`src/rtl/dmem_pkg.sv`:
```
// Shared encodings for the data-memory access unit.
// Holds the size codes, the FSM state enum and the width constants.
// Imported by the top level and by the lane-alignment helper.
package dmem_pkg;

  localparam int ADDR_W_DEF = 8;
  localparam int DATA_W_DEF = 32;

  localparam logic [1:0] SZ_BYTE = 2'b00;
  localparam logic [1:0] SZ_HALF = 2'b01;
  localparam logic [1:0] SZ_WORD = 2'b10;
  localparam logic [1:0] SZ_ILL  = 2'b11;

  typedef enum logic [2:0] {
    S_IDLE,
    S_LD_RD,
    S_ST_WR,
    S_RMW_RD,
    S_RMW_WR,
    S_DONE
  } state_t;

  // Request cannot be served: illegal size, or half/word not naturally aligned.
  function automatic logic req_is_bad(input logic [1:0] size, input logic [1:0] lo);
    return (size == SZ_ILL) ||
           ((size == SZ_HALF) && lo[0]) ||
           ((size == SZ_WORD) && (lo != 2'b00));
  endfunction

endpackage

```
`src/rtl/dmem_lane_align.sv`:
```
// Lane steering between a 32-bit memory word and byte/half/word requests.
// Purely combinational, zero latency.
// No flow control; outputs follow inputs.
module dmem_lane_align
  import dmem_pkg::*;
(
  input  logic [1:0]  addr_lo_i,
  input  logic [1:0]  size_i,
  input  logic        unsigned_i,
  input  logic [31:0] rd_word_i,
  input  logic [31:0] wdata_i,
  output logic [31:0] load_data_o,
  output logic [31:0] merged_o
);

  logic [7:0]  byte_v;
  logic [15:0] half_v;

  // Pick the addressed lane (little-endian) and sign/zero-extend it for loads.
  always_comb begin
    byte_v      = rd_word_i[{addr_lo_i, 3'b000} +: 8];
    half_v      = rd_word_i[{addr_lo_i[1], 4'b0000} +: 16];
    load_data_o = rd_word_i;
    case (size_i)
      SZ_BYTE: load_data_o = {{24{~unsigned_i & byte_v[7]}}, byte_v};
      SZ_HALF: load_data_o = {{16{~unsigned_i & half_v[15]}}, half_v};
      default: load_data_o = rd_word_i;
    endcase
  end

  // Overlay the store lane onto the word that was read back.
  always_comb begin
    merged_o = rd_word_i;
    case (size_i)
      SZ_BYTE: merged_o[{addr_lo_i, 3'b000} +: 8]     = wdata_i[7:0];
      SZ_HALF: merged_o[{addr_lo_i[1], 4'b0000} +: 16] = wdata_i[15:0];
      default: merged_o = wdata_i;
    endcase
  end

endmodule

```
`src/rtl/dmem_access_unit.sv`:
```
// Load/store initiator for a word-wide data memory with combinational read data.
// Latency from acceptance to resp_valid: error 1, load/word store 2, sub-word store 3.
// One request in flight; req_ready is high only while idle.
module dmem_access_unit
  import dmem_pkg::*;
#(
  parameter int ADDR_W = ADDR_W_DEF,
  parameter int DATA_W = DATA_W_DEF
) (
  input  logic              clk,
  input  logic              reset,
  input  logic              req_valid,
  output logic              req_ready,
  input  logic              req_write,
  input  logic [1:0]        req_size,
  input  logic              req_unsigned,
  input  logic [ADDR_W-1:0] req_addr,
  input  logic [DATA_W-1:0] req_wdata,
  output logic              resp_valid,
  output logic [DATA_W-1:0] resp_rdata,
  output logic              resp_err,
  output logic [ADDR_W-1:0] mem_addr,
  output logic              mem_read,
  output logic              mem_write,
  output logic [DATA_W-1:0] mem_wdata,
  input  logic [DATA_W-1:0] mem_rdata
);

  state_t            state_q;
  logic [1:0]        addr_lo_q;
  logic [1:0]        size_q;
  logic              unsigned_q;
  logic [DATA_W-1:0] wdata_q;
  logic              req_ready_q;
  logic              resp_valid_q;
  logic              resp_err_q;
  logic [DATA_W-1:0] resp_rdata_q;
  logic [ADDR_W-1:0] mem_addr_q;
  logic              mem_read_q;
  logic              mem_write_q;
  logic [DATA_W-1:0] mem_wdata_q;

  logic              bad_d;
  logic [31:0]       load_data_d;
  logic [31:0]       merged_d;

  assign bad_d = req_is_bad(req_size, req_addr[1:0]);

  dmem_lane_align u_lane (
    .addr_lo_i   (addr_lo_q),
    .size_i      (size_q),
    .unsigned_i  (unsigned_q),
    .rd_word_i   (mem_rdata),
    .wdata_i     (wdata_q),
    .load_data_o (load_data_d),
    .merged_o    (merged_d)
  );

  // Sequencer: strobes and response are registered alongside the state that implies them.
  // The RMW merge is folded into the read cycle, so mem_wdata_q acts as the merge buffer.
  always_ff @(posedge clk or posedge reset) begin
    if (reset) begin
      state_q      <= S_IDLE;
      addr_lo_q    <= '0;
      size_q       <= '0;
      unsigned_q   <= 1'b0;
      wdata_q      <= '0;
      req_ready_q  <= 1'b1;
      resp_valid_q <= 1'b0;
      resp_err_q   <= 1'b0;
      resp_rdata_q <= '0;
      mem_addr_q   <= '0;
      mem_read_q   <= 1'b0;
      mem_write_q  <= 1'b0;
      mem_wdata_q  <= '0;
    end else begin
      resp_valid_q <= 1'b0;
      case (state_q)
        S_IDLE: begin
          if (req_valid) begin
            addr_lo_q    <= req_addr[1:0];
            size_q       <= req_size;
            unsigned_q   <= req_unsigned;
            wdata_q      <= req_wdata;
            req_ready_q  <= 1'b0;
            resp_rdata_q <= '0;
            resp_err_q   <= 1'b0;
            mem_addr_q   <= {req_addr[ADDR_W-1:2], 2'b00};
            if (bad_d) begin
              state_q      <= S_DONE;
              resp_valid_q <= 1'b1;
              resp_err_q   <= 1'b1;
            end else if (!req_write) begin
              state_q    <= S_LD_RD;
              mem_read_q <= 1'b1;
            end else if (req_size == SZ_WORD) begin
              state_q     <= S_ST_WR;
              mem_write_q <= 1'b1;
              mem_wdata_q <= req_wdata;
            end else begin
              state_q    <= S_RMW_RD;
              mem_read_q <= 1'b1;
            end
          end
        end
        S_LD_RD: begin
          resp_rdata_q <= load_data_d;
          mem_read_q   <= 1'b0;
          resp_valid_q <= 1'b1;
          state_q      <= S_DONE;
        end
        S_ST_WR: begin
          mem_write_q  <= 1'b0;
          resp_valid_q <= 1'b1;
          state_q      <= S_DONE;
        end
        S_RMW_RD: begin
          mem_read_q  <= 1'b0;
          mem_write_q <= 1'b1;
          mem_wdata_q <= merged_d;
          state_q     <= S_RMW_WR;
        end
        S_RMW_WR: begin
          mem_write_q  <= 1'b0;
          resp_valid_q <= 1'b1;
          state_q      <= S_DONE;
        end
        S_DONE: begin
          resp_err_q   <= 1'b0;
          resp_rdata_q <= '0;
          req_ready_q  <= 1'b1;
          state_q      <= S_IDLE;
        end
        default: begin
          mem_read_q  <= 1'b0;
          mem_write_q <= 1'b0;
          req_ready_q <= 1'b1;
          state_q     <= S_IDLE;
        end
      endcase
    end
  end

  assign req_ready  = req_ready_q;
  assign resp_valid = resp_valid_q;
  assign resp_err   = resp_err_q;
  assign resp_rdata = resp_rdata_q;
  assign mem_addr   = mem_addr_q;
  assign mem_read   = mem_read_q;
  assign mem_write  = mem_write_q;
  assign mem_wdata  = mem_wdata_q;

endmodule

```
`config.mk`:
```
export PLATFORM = ihp-sg13g2
export DESIGN_NAME = dmem_access_unit
export DESIGN_NICKNAME = d
export VERILOG_FILES = /design/src/rtl/dmem_pkg.sv /design/src/rtl/dmem_lane_align.sv /design/src/rtl/dmem_access_unit.sv
export SDC_FILE = /design/constraint.sdc
export NUM_CORES = 1
export LEC_CHECK = 0
export ABC_AREA = 1
export BUFFER_PORTS_ARGS = -buffer_cell sg13g2_buf_2
export CORE_UTILIZATION = 37
export CTS_CLUSTER_SIZE = 8
export DETAILED_ROUTE_END_ITERATION = 10
export PLACE_DENSITY = 0.6
export REMOVE_ABC_BUFFERS = 1
export SYNTH_ARGS = -nofsm -noshare
export SYNTH_HDL_FRONTEND = slang
export SYNTH_SLANG_ARGS = --single-unit
```
`constraint.sdc`:
```
create_clock -name clk -period 3.1 [get_ports clk]
set_clock_uncertainty 0.1 [all_clocks]
set_input_delay 0.31 -clock clk [delete_from_list [all_inputs] [get_ports clk]]
set_output_delay 0.31 -clock clk [all_outputs]
set_load 0.005 [all_outputs]
```
==> impl_metrics.py, run 1 <==
metrics = {
    "sta": {
        "fmax_ghz": 0.536,
        "drv_fanout": 1,
        "hold_viol": 0,
        "period_share_pct": 60.2,
        "setup_viol": 0,
        "worstMarginPinSlew_ps": 464,
        "hold_ws_ps": 27.1,
        "rsz0062_at_grt": "no",
        "setup_tns_ps": 0,
        "finalMaxSlewViolations": 0,
        "relSlewSlack_pct": 81.5,
        "period_minus_slack_ps": 1870,
        "fin_ws_ps": 1230,
    },
    "cts": {
        "clock_latency_ps": 380,
        "cts_tree": "built",
        "cts-resized-gates": 0,
        "cts.sinks": 115,
        "clockRootBuffer": "buf_8",
        "cts-htree-levels": 5,
        "cts_buffers": 49,
        "postCtsSetupRepairBufs": 0,
        "cts_max_path_buffers": 3,
        "path_clk_slew_ps": 30,
    },
    "power": {
        "p_switching_mw": 2.23,
        "p_leak_nw": 1140,
        "powerDensity_mw_per_mm2": 500,
        "power_frac_comb_pct": 29.3,
        "power.share.clock_pct": 28.7,
        "pwr-share-seq_pct": 42.0,
        "sw_frac_of_total_pct": 29.4,
        "p_int_mw": 5.36,
        "ir_drop_mv": 12.2,
    },
    "synthesis": {
        "ys_types": 26,
        "syn_area_sq_mm": 0.0120,
        "syn_area_per_cell_sq_um": 14.6,
        "synth_warnings": 1,
        "synthTopCellsByArea": "dfrbpq_1 47%, nand2_1 18%, mux2_1 5.0%, nor2_1 4.5%, nand2_2 3.5%",
        "yosysTopAreaCell": "dfrbpq_1",
        "syn_inst": 820,
        "ys_top_cells_by_count": "292 x nand2_1, 115 x dfrbpq_1, 74 x nor2_1, 41 x a21oi_1, 40 x inv_1",
        "ys.flop_type": "dfrbpq_1",
        "synth_top_cell_area_share_pct": 47.1,
        "ys_seq_area_share_pct": 47.1,
        "synth.most_common_cell": "nand2_1",
        "ys_ff_latch": 115,
    },
    "setup_path": {
        "cpMaxStageDelayCell": "nand3_1",
        "end_kind": "flip-flop",
        "crit_top_cell": "buf_1",
        "crit_chain": "nand3_1, inv_1, buf_1, buf_1, buf_1, nor2_1, a21oi_1, nand2_1, nand2_1",
        "crit_arrival_ps": 2030,
        "cp_slowest_stage_delay_ps": 380,
        "critical_path_class": "reg -> reg",
        "critPathRequiredTime_ps": 3270,
        "worstSetupStartpointType": "flip-flop",
        "cp_max_fo": 8,
    },
    "detailed_routing": {
        "num_vias": 6269,
        "viasPerCell": 5.75,
        "routedWlPerCell_um": 29.5,
        "drt_iter0_drc": 306,
        "ant_nets": 0,
        "drt-total-wl_um": 32200,
        "drc": 0,
        "dr.pass1.iters": 5,
    },
    "grt": {
        "grt_pass1_vias": 6450,
        "grt_pass1_wl_um": 46800,
        "gr-total-overflow": 0,
        "groute.usage.overall_pct": 9.24,
        "grt_max_degree": 17,
        "antenna_found_initial": 0,
    },
    "cells_and_area": {
        "fillers": 1948,
        "post-route-util_pct": 47.5,
        "finalNetCount": 1158,
        "area_growth_pct": 26.6,
        "num_antenna_cells": 0,
        "drive_gt1_share_pct": 23.8,
    },
    "floorplanning": {
        "taps": 0,
        "core-area_sq_mm": 0.0319,
        "die_w_um": 215,
        "top_level_ports": 156,
        "die_h_um": 215,
        "rows": 47,
        "start_util_pct": 37.5,
        "die-area_sq_mm": 0.0462,
    },
    "place": {
        "portBuffers": 153,
        "preCtsSetupSlack_ps": 1240,
        "hpwl_um": 25100,
        "gp_congestion": 0.520,
    },
    "status": {
        "status": "complete, but fails checks",
        "violations": "max-fanout violations",
    },
    "hold_path": {
        "hp-class": "in -> reg",
    },
    "job": {
        "maxCapViolations": 0,
    },
}
metal layers:
layer	GRT usage [%]	wire (um)	up-vias
Metal1	-	-	3216
Metal2	22.0	16100	2919
Metal3	15.5	14900	134
Metal4	0.0764	1120	0
Metal5	0	0	-
per-stage QoR:
stage                     instances  area (sq um)  power, mW
after floorplan                 775         11300       4.44
after global placement         1005         13200       5.41
after detailed placement       1005         13200       5.43
after CTS                      1072         14900       7.61
after global routing           1090         15200       8.01
final                          1090         15200       7.58
power by group through the flow:
stage,logic (mW),registers [mW],clock network [mW]
6_report,2.22,3.19,2.18
3_3_place_gp,2.20,3.21,0
3_5_place_dp,2.22,3.20,0
2_1_floorplan,1.27,3.17,0
5_1_grt,2.49,3.24,2.28
4_1_cts,2.23,3.20,2.18
logic make-up (layout without fill, tap and decap cells):
kind of cell,after synthesis,in the layout,synth area share [%]
flops,115,115,47.1
buf+inv,95,364,8.64
compound gates,90,90,7.14
other cells,1,2,0.0606
mux,33,33,5.00
simple gates,486,486,32.1
critical path, delay by kind of cell (launching register included):
family / cells / cell delay [ps]
buffers and inverters: 4 / 840
flip-flops: 1 / 220
AO/OA/AOI/OAI: 1 / 70
AND/OR/NAND/NOR: 4 / 540
what timing repair did:
action	CTS	global route
setup endpoints to repair	0	0
hold endpoints to repair	5	18
hold buffers	5	18
final timing paths:
check / startpoint / endpoint / slack [ps] / cells past startpoint
max reg2reg: state_q[0] / mem_wdata[29] / 1230 / 9
min reg2reg: mem_read / mem_read / 190 / 2
min in group asynchronous: reset / mem_addr[2] / 170 / 2
max in group asynchronous: reset / mem_addr[3] / 1880 / 5
max: state_q[0] / mem_wdata[29] / 1230 / 9
min: req_wdata[7] / wdata_q[7] / 30 / 3
state kept, by name, summed over array words and instances, names as in the netlist:
name / cells
mem_wdata: 32
resp_rdata: 32
wdata_q: 32
mem_addr: 6
state_q: 3
addr_lo_q: 2
size_q: 2
mem_read: 1
mem_write: 1
req_ready: 1
resp_err: 1
resp_valid: 1
unsigned_q: 1
layout by cell type, fill, tap and decap left out, drive strengths merged:
master       instances
nor3                 8
buf                279
a22oi               14
a21o                 2
nand4                6
nor2b               20
o21ai               32
nand2              331
nand2b               4
a21oi               42
tielo                2
dfrbpq             115
inv                 62
nand3               35
dlygate4sd3         23
nor2                82
mux2                33
final cells by class:
class	instances	area, sq um	share of cell area (%)
Timing Repair Buffer	253	2320	15.3
Clock inverter	13	70.8	0.467
Tie cell	2	14.5	0.0958
Clock buffer	49	1500	9.92
Inverter	49	319	2.11
Sequential cell	115	5630	37.2
Multi-Input combinational cell	609	5290	34.9
(Power assumes the default switching activity.)
==> run 2, diff against run 1 <==
--- a/config.mk
+++ b/config.mk
@@ -10,7 +10,7 @@
 export CORE_UTILIZATION = 37
 export CTS_CLUSTER_SIZE = 8
 export DETAILED_ROUTE_END_ITERATION = 10
-export PLACE_DENSITY = 0.6
+export PLACE_DENSITY = 0.62
 export REMOVE_ABC_BUFFERS = 1
 export SYNTH_ARGS = -nofsm -noshare
 export SYNTH_HDL_FRONTEND = slang
==> constraint.sdc (replaced) <==
create_clock -name clk -period 1.6 [get_ports clk]
set_clock_uncertainty 0.1 [all_clocks]
set_input_delay 0.16 -clock clk [delete_from_list [all_inputs] [get_ports clk]]
set_output_delay 0.16 -clock clk [all_outputs]
set_load 0.005 [all_outputs]
==> impl_metrics.py, run 2 (synthesis results as in run 1) <==
metrics = {
    "status": {
        "status": "complete, but fails checks",
        "violations": "max-fanout violations",
    },
    "hold_path": {
        "hp-start": "mem_rdata[3]",
        "hp-class": "in -> reg",
    },
    "sta": {
        "period_share_pct": 90.8,
        "relSlewSlack_pct": 88.9,
        "fmax_ghz": 0.689,
        "hold_viol": 0,
        "setup_tns_ps": 0,
        "worstMarginPinSlew_ps": 279,
        "period_minus_slack_ps": 1450,
        "finalMaxSlewViolations": 0,
        "setup_viol": 0,
        "rsz0062_at_grt": "no",
        "drv_fanout": 1,
    },
    "floorplanning": {
        "core-area_sq_mm": 0.0319,
        "die_h_um": 215,
        "die_w_um": 215,
        "die-area_sq_mm": 0.0462,
        "top_level_ports": 156,
        "taps": 0,
        "rows": 47,
        "start_util_pct": 37.5,
    },
    "place": {
        "gp_congestion": 0.523,
        "hpwl_um": 24700,
        "placed_cells_incl_taps": 1028,
        "portBuffers": 153,
    },
    "setup_path": {
        "reg2reg_from": "state_q[1]",
        "critical_path_class": "reg -> reg",
        "worstSetupStartpointType": "flip-flop",
        "critPathRequiredTime_ps": 1750,
        "end_kind": "flip-flop",
        "cp-startpoint": "state_q[1]",
        "crit_arrival_ps": 1600,
        "cp_max_fo": 8,
    },
    "power": {
        "powerDensity_mw_per_mm2": 923,
        "pwr-share-seq_pct": 40.9,
        "power.share.clock_pct": 27.8,
        "sw_frac_of_total_pct": 28.8,
        "p_int_mw": 10.7,
        "p_switching_mw": 4.34,
        "p_leak_nw": 1080,
        "power_frac_comb_pct": 31.2,
        "ir_drop_mv": 31.9,
        "p_total_mw": 15.0,
    },
    "cells_and_area": {
        "multi_input_area_sq_mm": 0.00529,
        "drive_gt1_share_pct": 25.3,
        "layout_commonest_cell": "nand2_1",
        "num_antenna_cells": 0,
        "fillers": 1916,
        "area_growth_pct": 36.1,
        "final_cell_mix": "292 x nand2_1, 169 x buf_2, 115 x dfrbpq_1",
        "finalNonFillerCells": 1158,
        "finalNetCount": 1226,
        "post-route-util_pct": 51.1,
        "seqCellArea_sq_mm": 0.00563,
    },
    "detailed_routing": {
        "ant_nets": 0,
        "drt_iter0_drc": 318,
        "routedWlPerCell_um": 27.4,
        "drt-total-wl_um": 31700,
        "viasPerCell": 5.58,
        "num_vias": 6464,
        "drc": 0,
        "dr.pass1.iters": 4,
    },
    "cts": {
        "cts_buffers": 49,
        "cts-htree-levels": 5,
        "cts.sinks": 115,
        "clock_latency_ps": 370,
        "clockRootBuffer": "buf_8",
        "path_clk_slew_ps": 20,
        "cts-resized-gates": 0,
        "cts_tree": "built",
        "cts_max_path_buffers": 3,
    },
    "job": {
        "maxCapViolations": 0,
    },
    "grt": {
        "antenna_found_initial": 0,
        "groute.usage.overall_pct": 9.17,
        "grt_max_degree": 17,
        "gr-total-overflow": 0,
        "grt_pass1_vias": 6882,
        "grt_pass1_wl_um": 47500,
    },
}
## run 2: changes by cell type in the layout (fill, tap and decap cells not counted)
| cell | before | now |
|---|---|---|
| dlygate4sd3_1 | 23 | 66 |
| buf_8 | 33 | 43 |
| buf_4 | 0 | 8 |
| buf_2 | 153 | 169 |
| buf_1 | 77 | 68 |
## run 2: what timing repair did
item | CTS | global route
setup buffers | 0 | 2
hold buffers | 66 | 0
endpoints found under the setup margin | 0 | 6
hold endpoints to repair | 92 | 0
## run 2: final timing paths
path / endpoint / slack [ps] / cells past startpoint
setup / recovery: mem_wdata[10] / 150 / 10
hold / removal: mem_wdata[3] / 10 / 5
setup reg to reg: mem_wdata[10] / 150 / 10
hold reg to reg: mem_wdata[3] / 190 / 2
max in group asynchronous: resp_rdata[21] / 900 / 4
min in group asynchronous: mem_addr[4] / 70 / 2
## run 2: stage by stage
stage | hold slack, ps | instance area, sq um | setup WS, ps
final | 13.5 | 16300 | 148
after floorplan | 148 | 11300 | -840
after global routing | 1.52 | 16300 | 23.6
after global placement | 176 | 13600 | 184
after CTS | 0.714 | 16300 | 110
after detailed placement | 183 | 13600 | 131
## run 2: metal layers
metal	GRT usage [%]	routed length [um]	part of all wire, %	vias up
Metal4	0.0286	1010	3.2	0
Metal1	-	-	-	3371
Metal5	0	0	0	-
Metal2	22.6	16600	52	2948
Metal3	14.8	14100	45	145
## run 2: critical path, cell delays in order (launching register included)
cell      delay [ps]
dfrbpq_1         200
nor2_2            90
inv_1             50
nor2_2           110
nand2_1          110
nand3_1           70
buf_4            110
buf_1            190
buf_1            180
nand2_1           70
nand2_1           40
## run 2: power by group through the flow
stage                     Sequential, mW  Clock (mW)  Combinational, mW
after floorplan                     6.15           0               2.45
after global placement              6.18           0               4.52
after detailed placement            6.18           0               4.57
after CTS                           6.17        4.22               4.69
after global routing                6.27        4.38               5.23
final                               6.16        4.19               4.70
## run 2: final cells by class
cell class | count | share of cell area (%)
clock buffer | 49 | 9.23
clock inverter | 13 | 0.434
inverter | 49 | 1.96
multi-input combinational | 609 | 32.5
sequential | 115 | 34.6
tie | 2 | 0.0891
timing repair buffer | 321 | 21.2
==> run 3, diff against run 2 <==
--- a/config.mk
+++ b/config.mk
@@ -7,10 +7,10 @@
 export LEC_CHECK = 0
 export ABC_AREA = 1
 export BUFFER_PORTS_ARGS = -buffer_cell sg13g2_buf_2
-export CORE_UTILIZATION = 37
+export CORE_UTILIZATION = 35
 export CTS_CLUSTER_SIZE = 8
 export DETAILED_ROUTE_END_ITERATION = 10
-export PLACE_DENSITY = 0.62
+export PLACE_DENSITY = 0.6
 export REMOVE_ABC_BUFFERS = 1
 export SYNTH_ARGS = -nofsm -noshare
 export SYNTH_HDL_FRONTEND = slang
==> impl_metrics.py, run 3 (synthesis results as in run 1) <==
metrics = {
    "grt": {
        "antenna_found_initial": 0,
        "grt_pass1_vias": 6763,
        "grt_max_degree": 17,
        "grt_pass1_wl_um": 47900,
        "groute.usage.overall_pct": 8.87,
        "gr-total-overflow": 0,
    },
    "cts": {
        "clockRootBuffer": "buf_8",
        "postCtsSetupRepairBufs": 0,
        "cts_tree": "built",
        "cts-htree-levels": 5,
        "cts_buffers": 49,
        "path_clk_slew_ps": 20,
        "cts_max_path_buffers": 3,
        "cts-resized-gates": 0,
        "cts.sinks": 115,
        "clock_latency_ps": 370,
    },
    "floorplanning": {
        "top_level_ports": 156,
        "die_w_um": 220,
        "rows": 48,
        "die_h_um": 220,
        "taps": 0,
        "core-area_sq_mm": 0.0334,
        "die-area_sq_mm": 0.0484,
        "start_util_pct": 35.8,
    },
    "setup_path": {
        "crit_top_cell": "nor2_2",
        "cp_max_fo": 8,
        "crit_chain": "nor2_2, inv_1, nor2_2, inv_2, nor2_2, buf_1, buf_1, mux2_1",
        "cpMaxStageDelayCell": "buf_1",
        "critical_path_class": "reg -> reg",
        "end_kind": "flip-flop",
        "cp_slowest_stage_delay_ps": 240,
        "critPathRequiredTime_ps": 1760,
        "crit_family": "buffers and inverters",
        "worstSetupStartpointType": "flip-flop",
        "crit_arrival_ps": 1620,
        "crit_cells": 8,
        "path_buf_inv": 4,
        "ff2ff_path_depth": 8,
    },
    "detailed_routing": {
        "routedWlPerCell_um": 27.9,
        "viasPerCell": 5.56,
        "drt-total-wl_um": 32200,
        "num_vias": 6404,
        "dr.pass1.iters": 5,
        "ant_nets": 0,
        "drt_iter0_drc": 326,
        "drc": 0,
    },
    "power": {
        "sw_frac_of_total_pct": 29.0,
        "powerDensity_mw_per_mm2": 926,
        "p_total_mw": 14.8,
        "p_leak_nw": 1190,
        "pwr-share-seq_pct": 41.4,
        "p_int_mw": 10.5,
        "power.share.clock_pct": 28.1,
        "ir_drop_mv": 35.2,
        "power_frac_comb_pct": 30.5,
        "p_switching_mw": 4.31,
    },
    "sta": {
        "relSlewSlack_pct": 83.4,
        "period_minus_slack_ps": 1460,
        "worstMarginPinSlew_ps": 415,
        "hold_viol": 0,
        "fin_ws_ps": 138,
        "drv_fanout": 1,
        "setup_viol": 0,
        "fmax_ghz": 0.684,
        "period_share_pct": 91.4,
        "finalMaxSlewViolations": 0,
        "rsz0062_at_grt": "no",
    },
    "cells_and_area": {
        "area_growth_pct": 33.9,
        "post-route-util_pct": 47.9,
        "finalNetCount": 1220,
        "final_cell_mix": "292 x nand2_1, 167 x buf_2, 115 x dfrbpq_1",
        "num_antenna_cells": 0,
        "drive_gt1_share_pct": 24.0,
        "layout_commonest_cell": "nand2_1",
    },
    "hold_path": {
        "hold_depth": 5,
        "hp-class": "in -> reg",
    },
    "status": {
        "violations": "max-fanout violations",
        "status": "complete, but fails checks",
    },
    "job": {
        "maxCapViolations": 0,
    },
    "place": {
        "hpwl_um": 25500,
        "preCtsSetupSlack_ps": 139,
        "gp_congestion": 0.507,
        "portBuffers": 153,
    },
}
run 3: changes by cell type in the layout (fill, tap and decap cells not counted), sizes merged:
cell / previous run / this run
dlygate4sd3: 66 / 62
buf: 304 / 302
run 3: worst paths after layout:
kind                               start        endpoint  slack [ps]
min reg2reg                     mem_read        mem_read         180
min                        mem_rdata[17]  resp_rdata[17]          20
max reg2reg                   state_q[2]      wdata_q[0]         140
max                           state_q[2]      wdata_q[0]         140
min in group asynchronous          reset     wdata_q[15]         220
max in group asynchronous          reset     wdata_q[30]         830
run 3: metrics by stage:
step                hold slack (ps)  cells  setup TNS (ps)  instance area (sq um)
finish                         15.2   1152               0                  16000
global route                  0.766   1152               0                  16000
CTS                           0.207   1150               0                  16000
detailed placement              183   1028               0                  13400
global placement                178   1028               0                  13400
floorplan                       148    775         -128770                  11300
run 3: power by group through the flow:
stage                     sequential [mW]  combinational (mW)  clock [mW]
after global placement               6.18                4.40           0
after global routing                 6.26                5.05        4.38
after CTS                            6.16                4.54        4.22
after floorplan                      6.15                2.45           0
final                                6.15                4.53        4.17
after detailed placement             6.17                4.44           0
run 3: timing repair:
item	CTS	global route
endpoints found under the hold margin	82	2
hold buffers	60	2
endpoints found under the setup margin	0	0
run 3: worst register-to-register path, stage delays in order, from the launching register on:
cell and delay (ps):
dfrbpq_1 210, nor2_2 80, inv_1 50, nor2_2 110
inv_2 60, nor2_2 110, buf_1 190, buf_1 240
mux2_1 210
run 3: layout make-up:
class                   count  area [sq um]
repair buffers            315          3190
inverters                  49           319
fillers                  2051         17400
multi-input cells         609          5290
tie cells                   2          14.5
clock buffers              49          1500
clock inverters            13          70.8
flip-flops and latches    115          5630
run 3: per-layer routing:
metal	routed length (um)	track usage (%)	up-vias
Metal1	-	-	3356
Metal2	16600	21.5	2907
Metal3	14600	14.6	135
Metal4	880	0.0638	6
Metal5	40	0	-
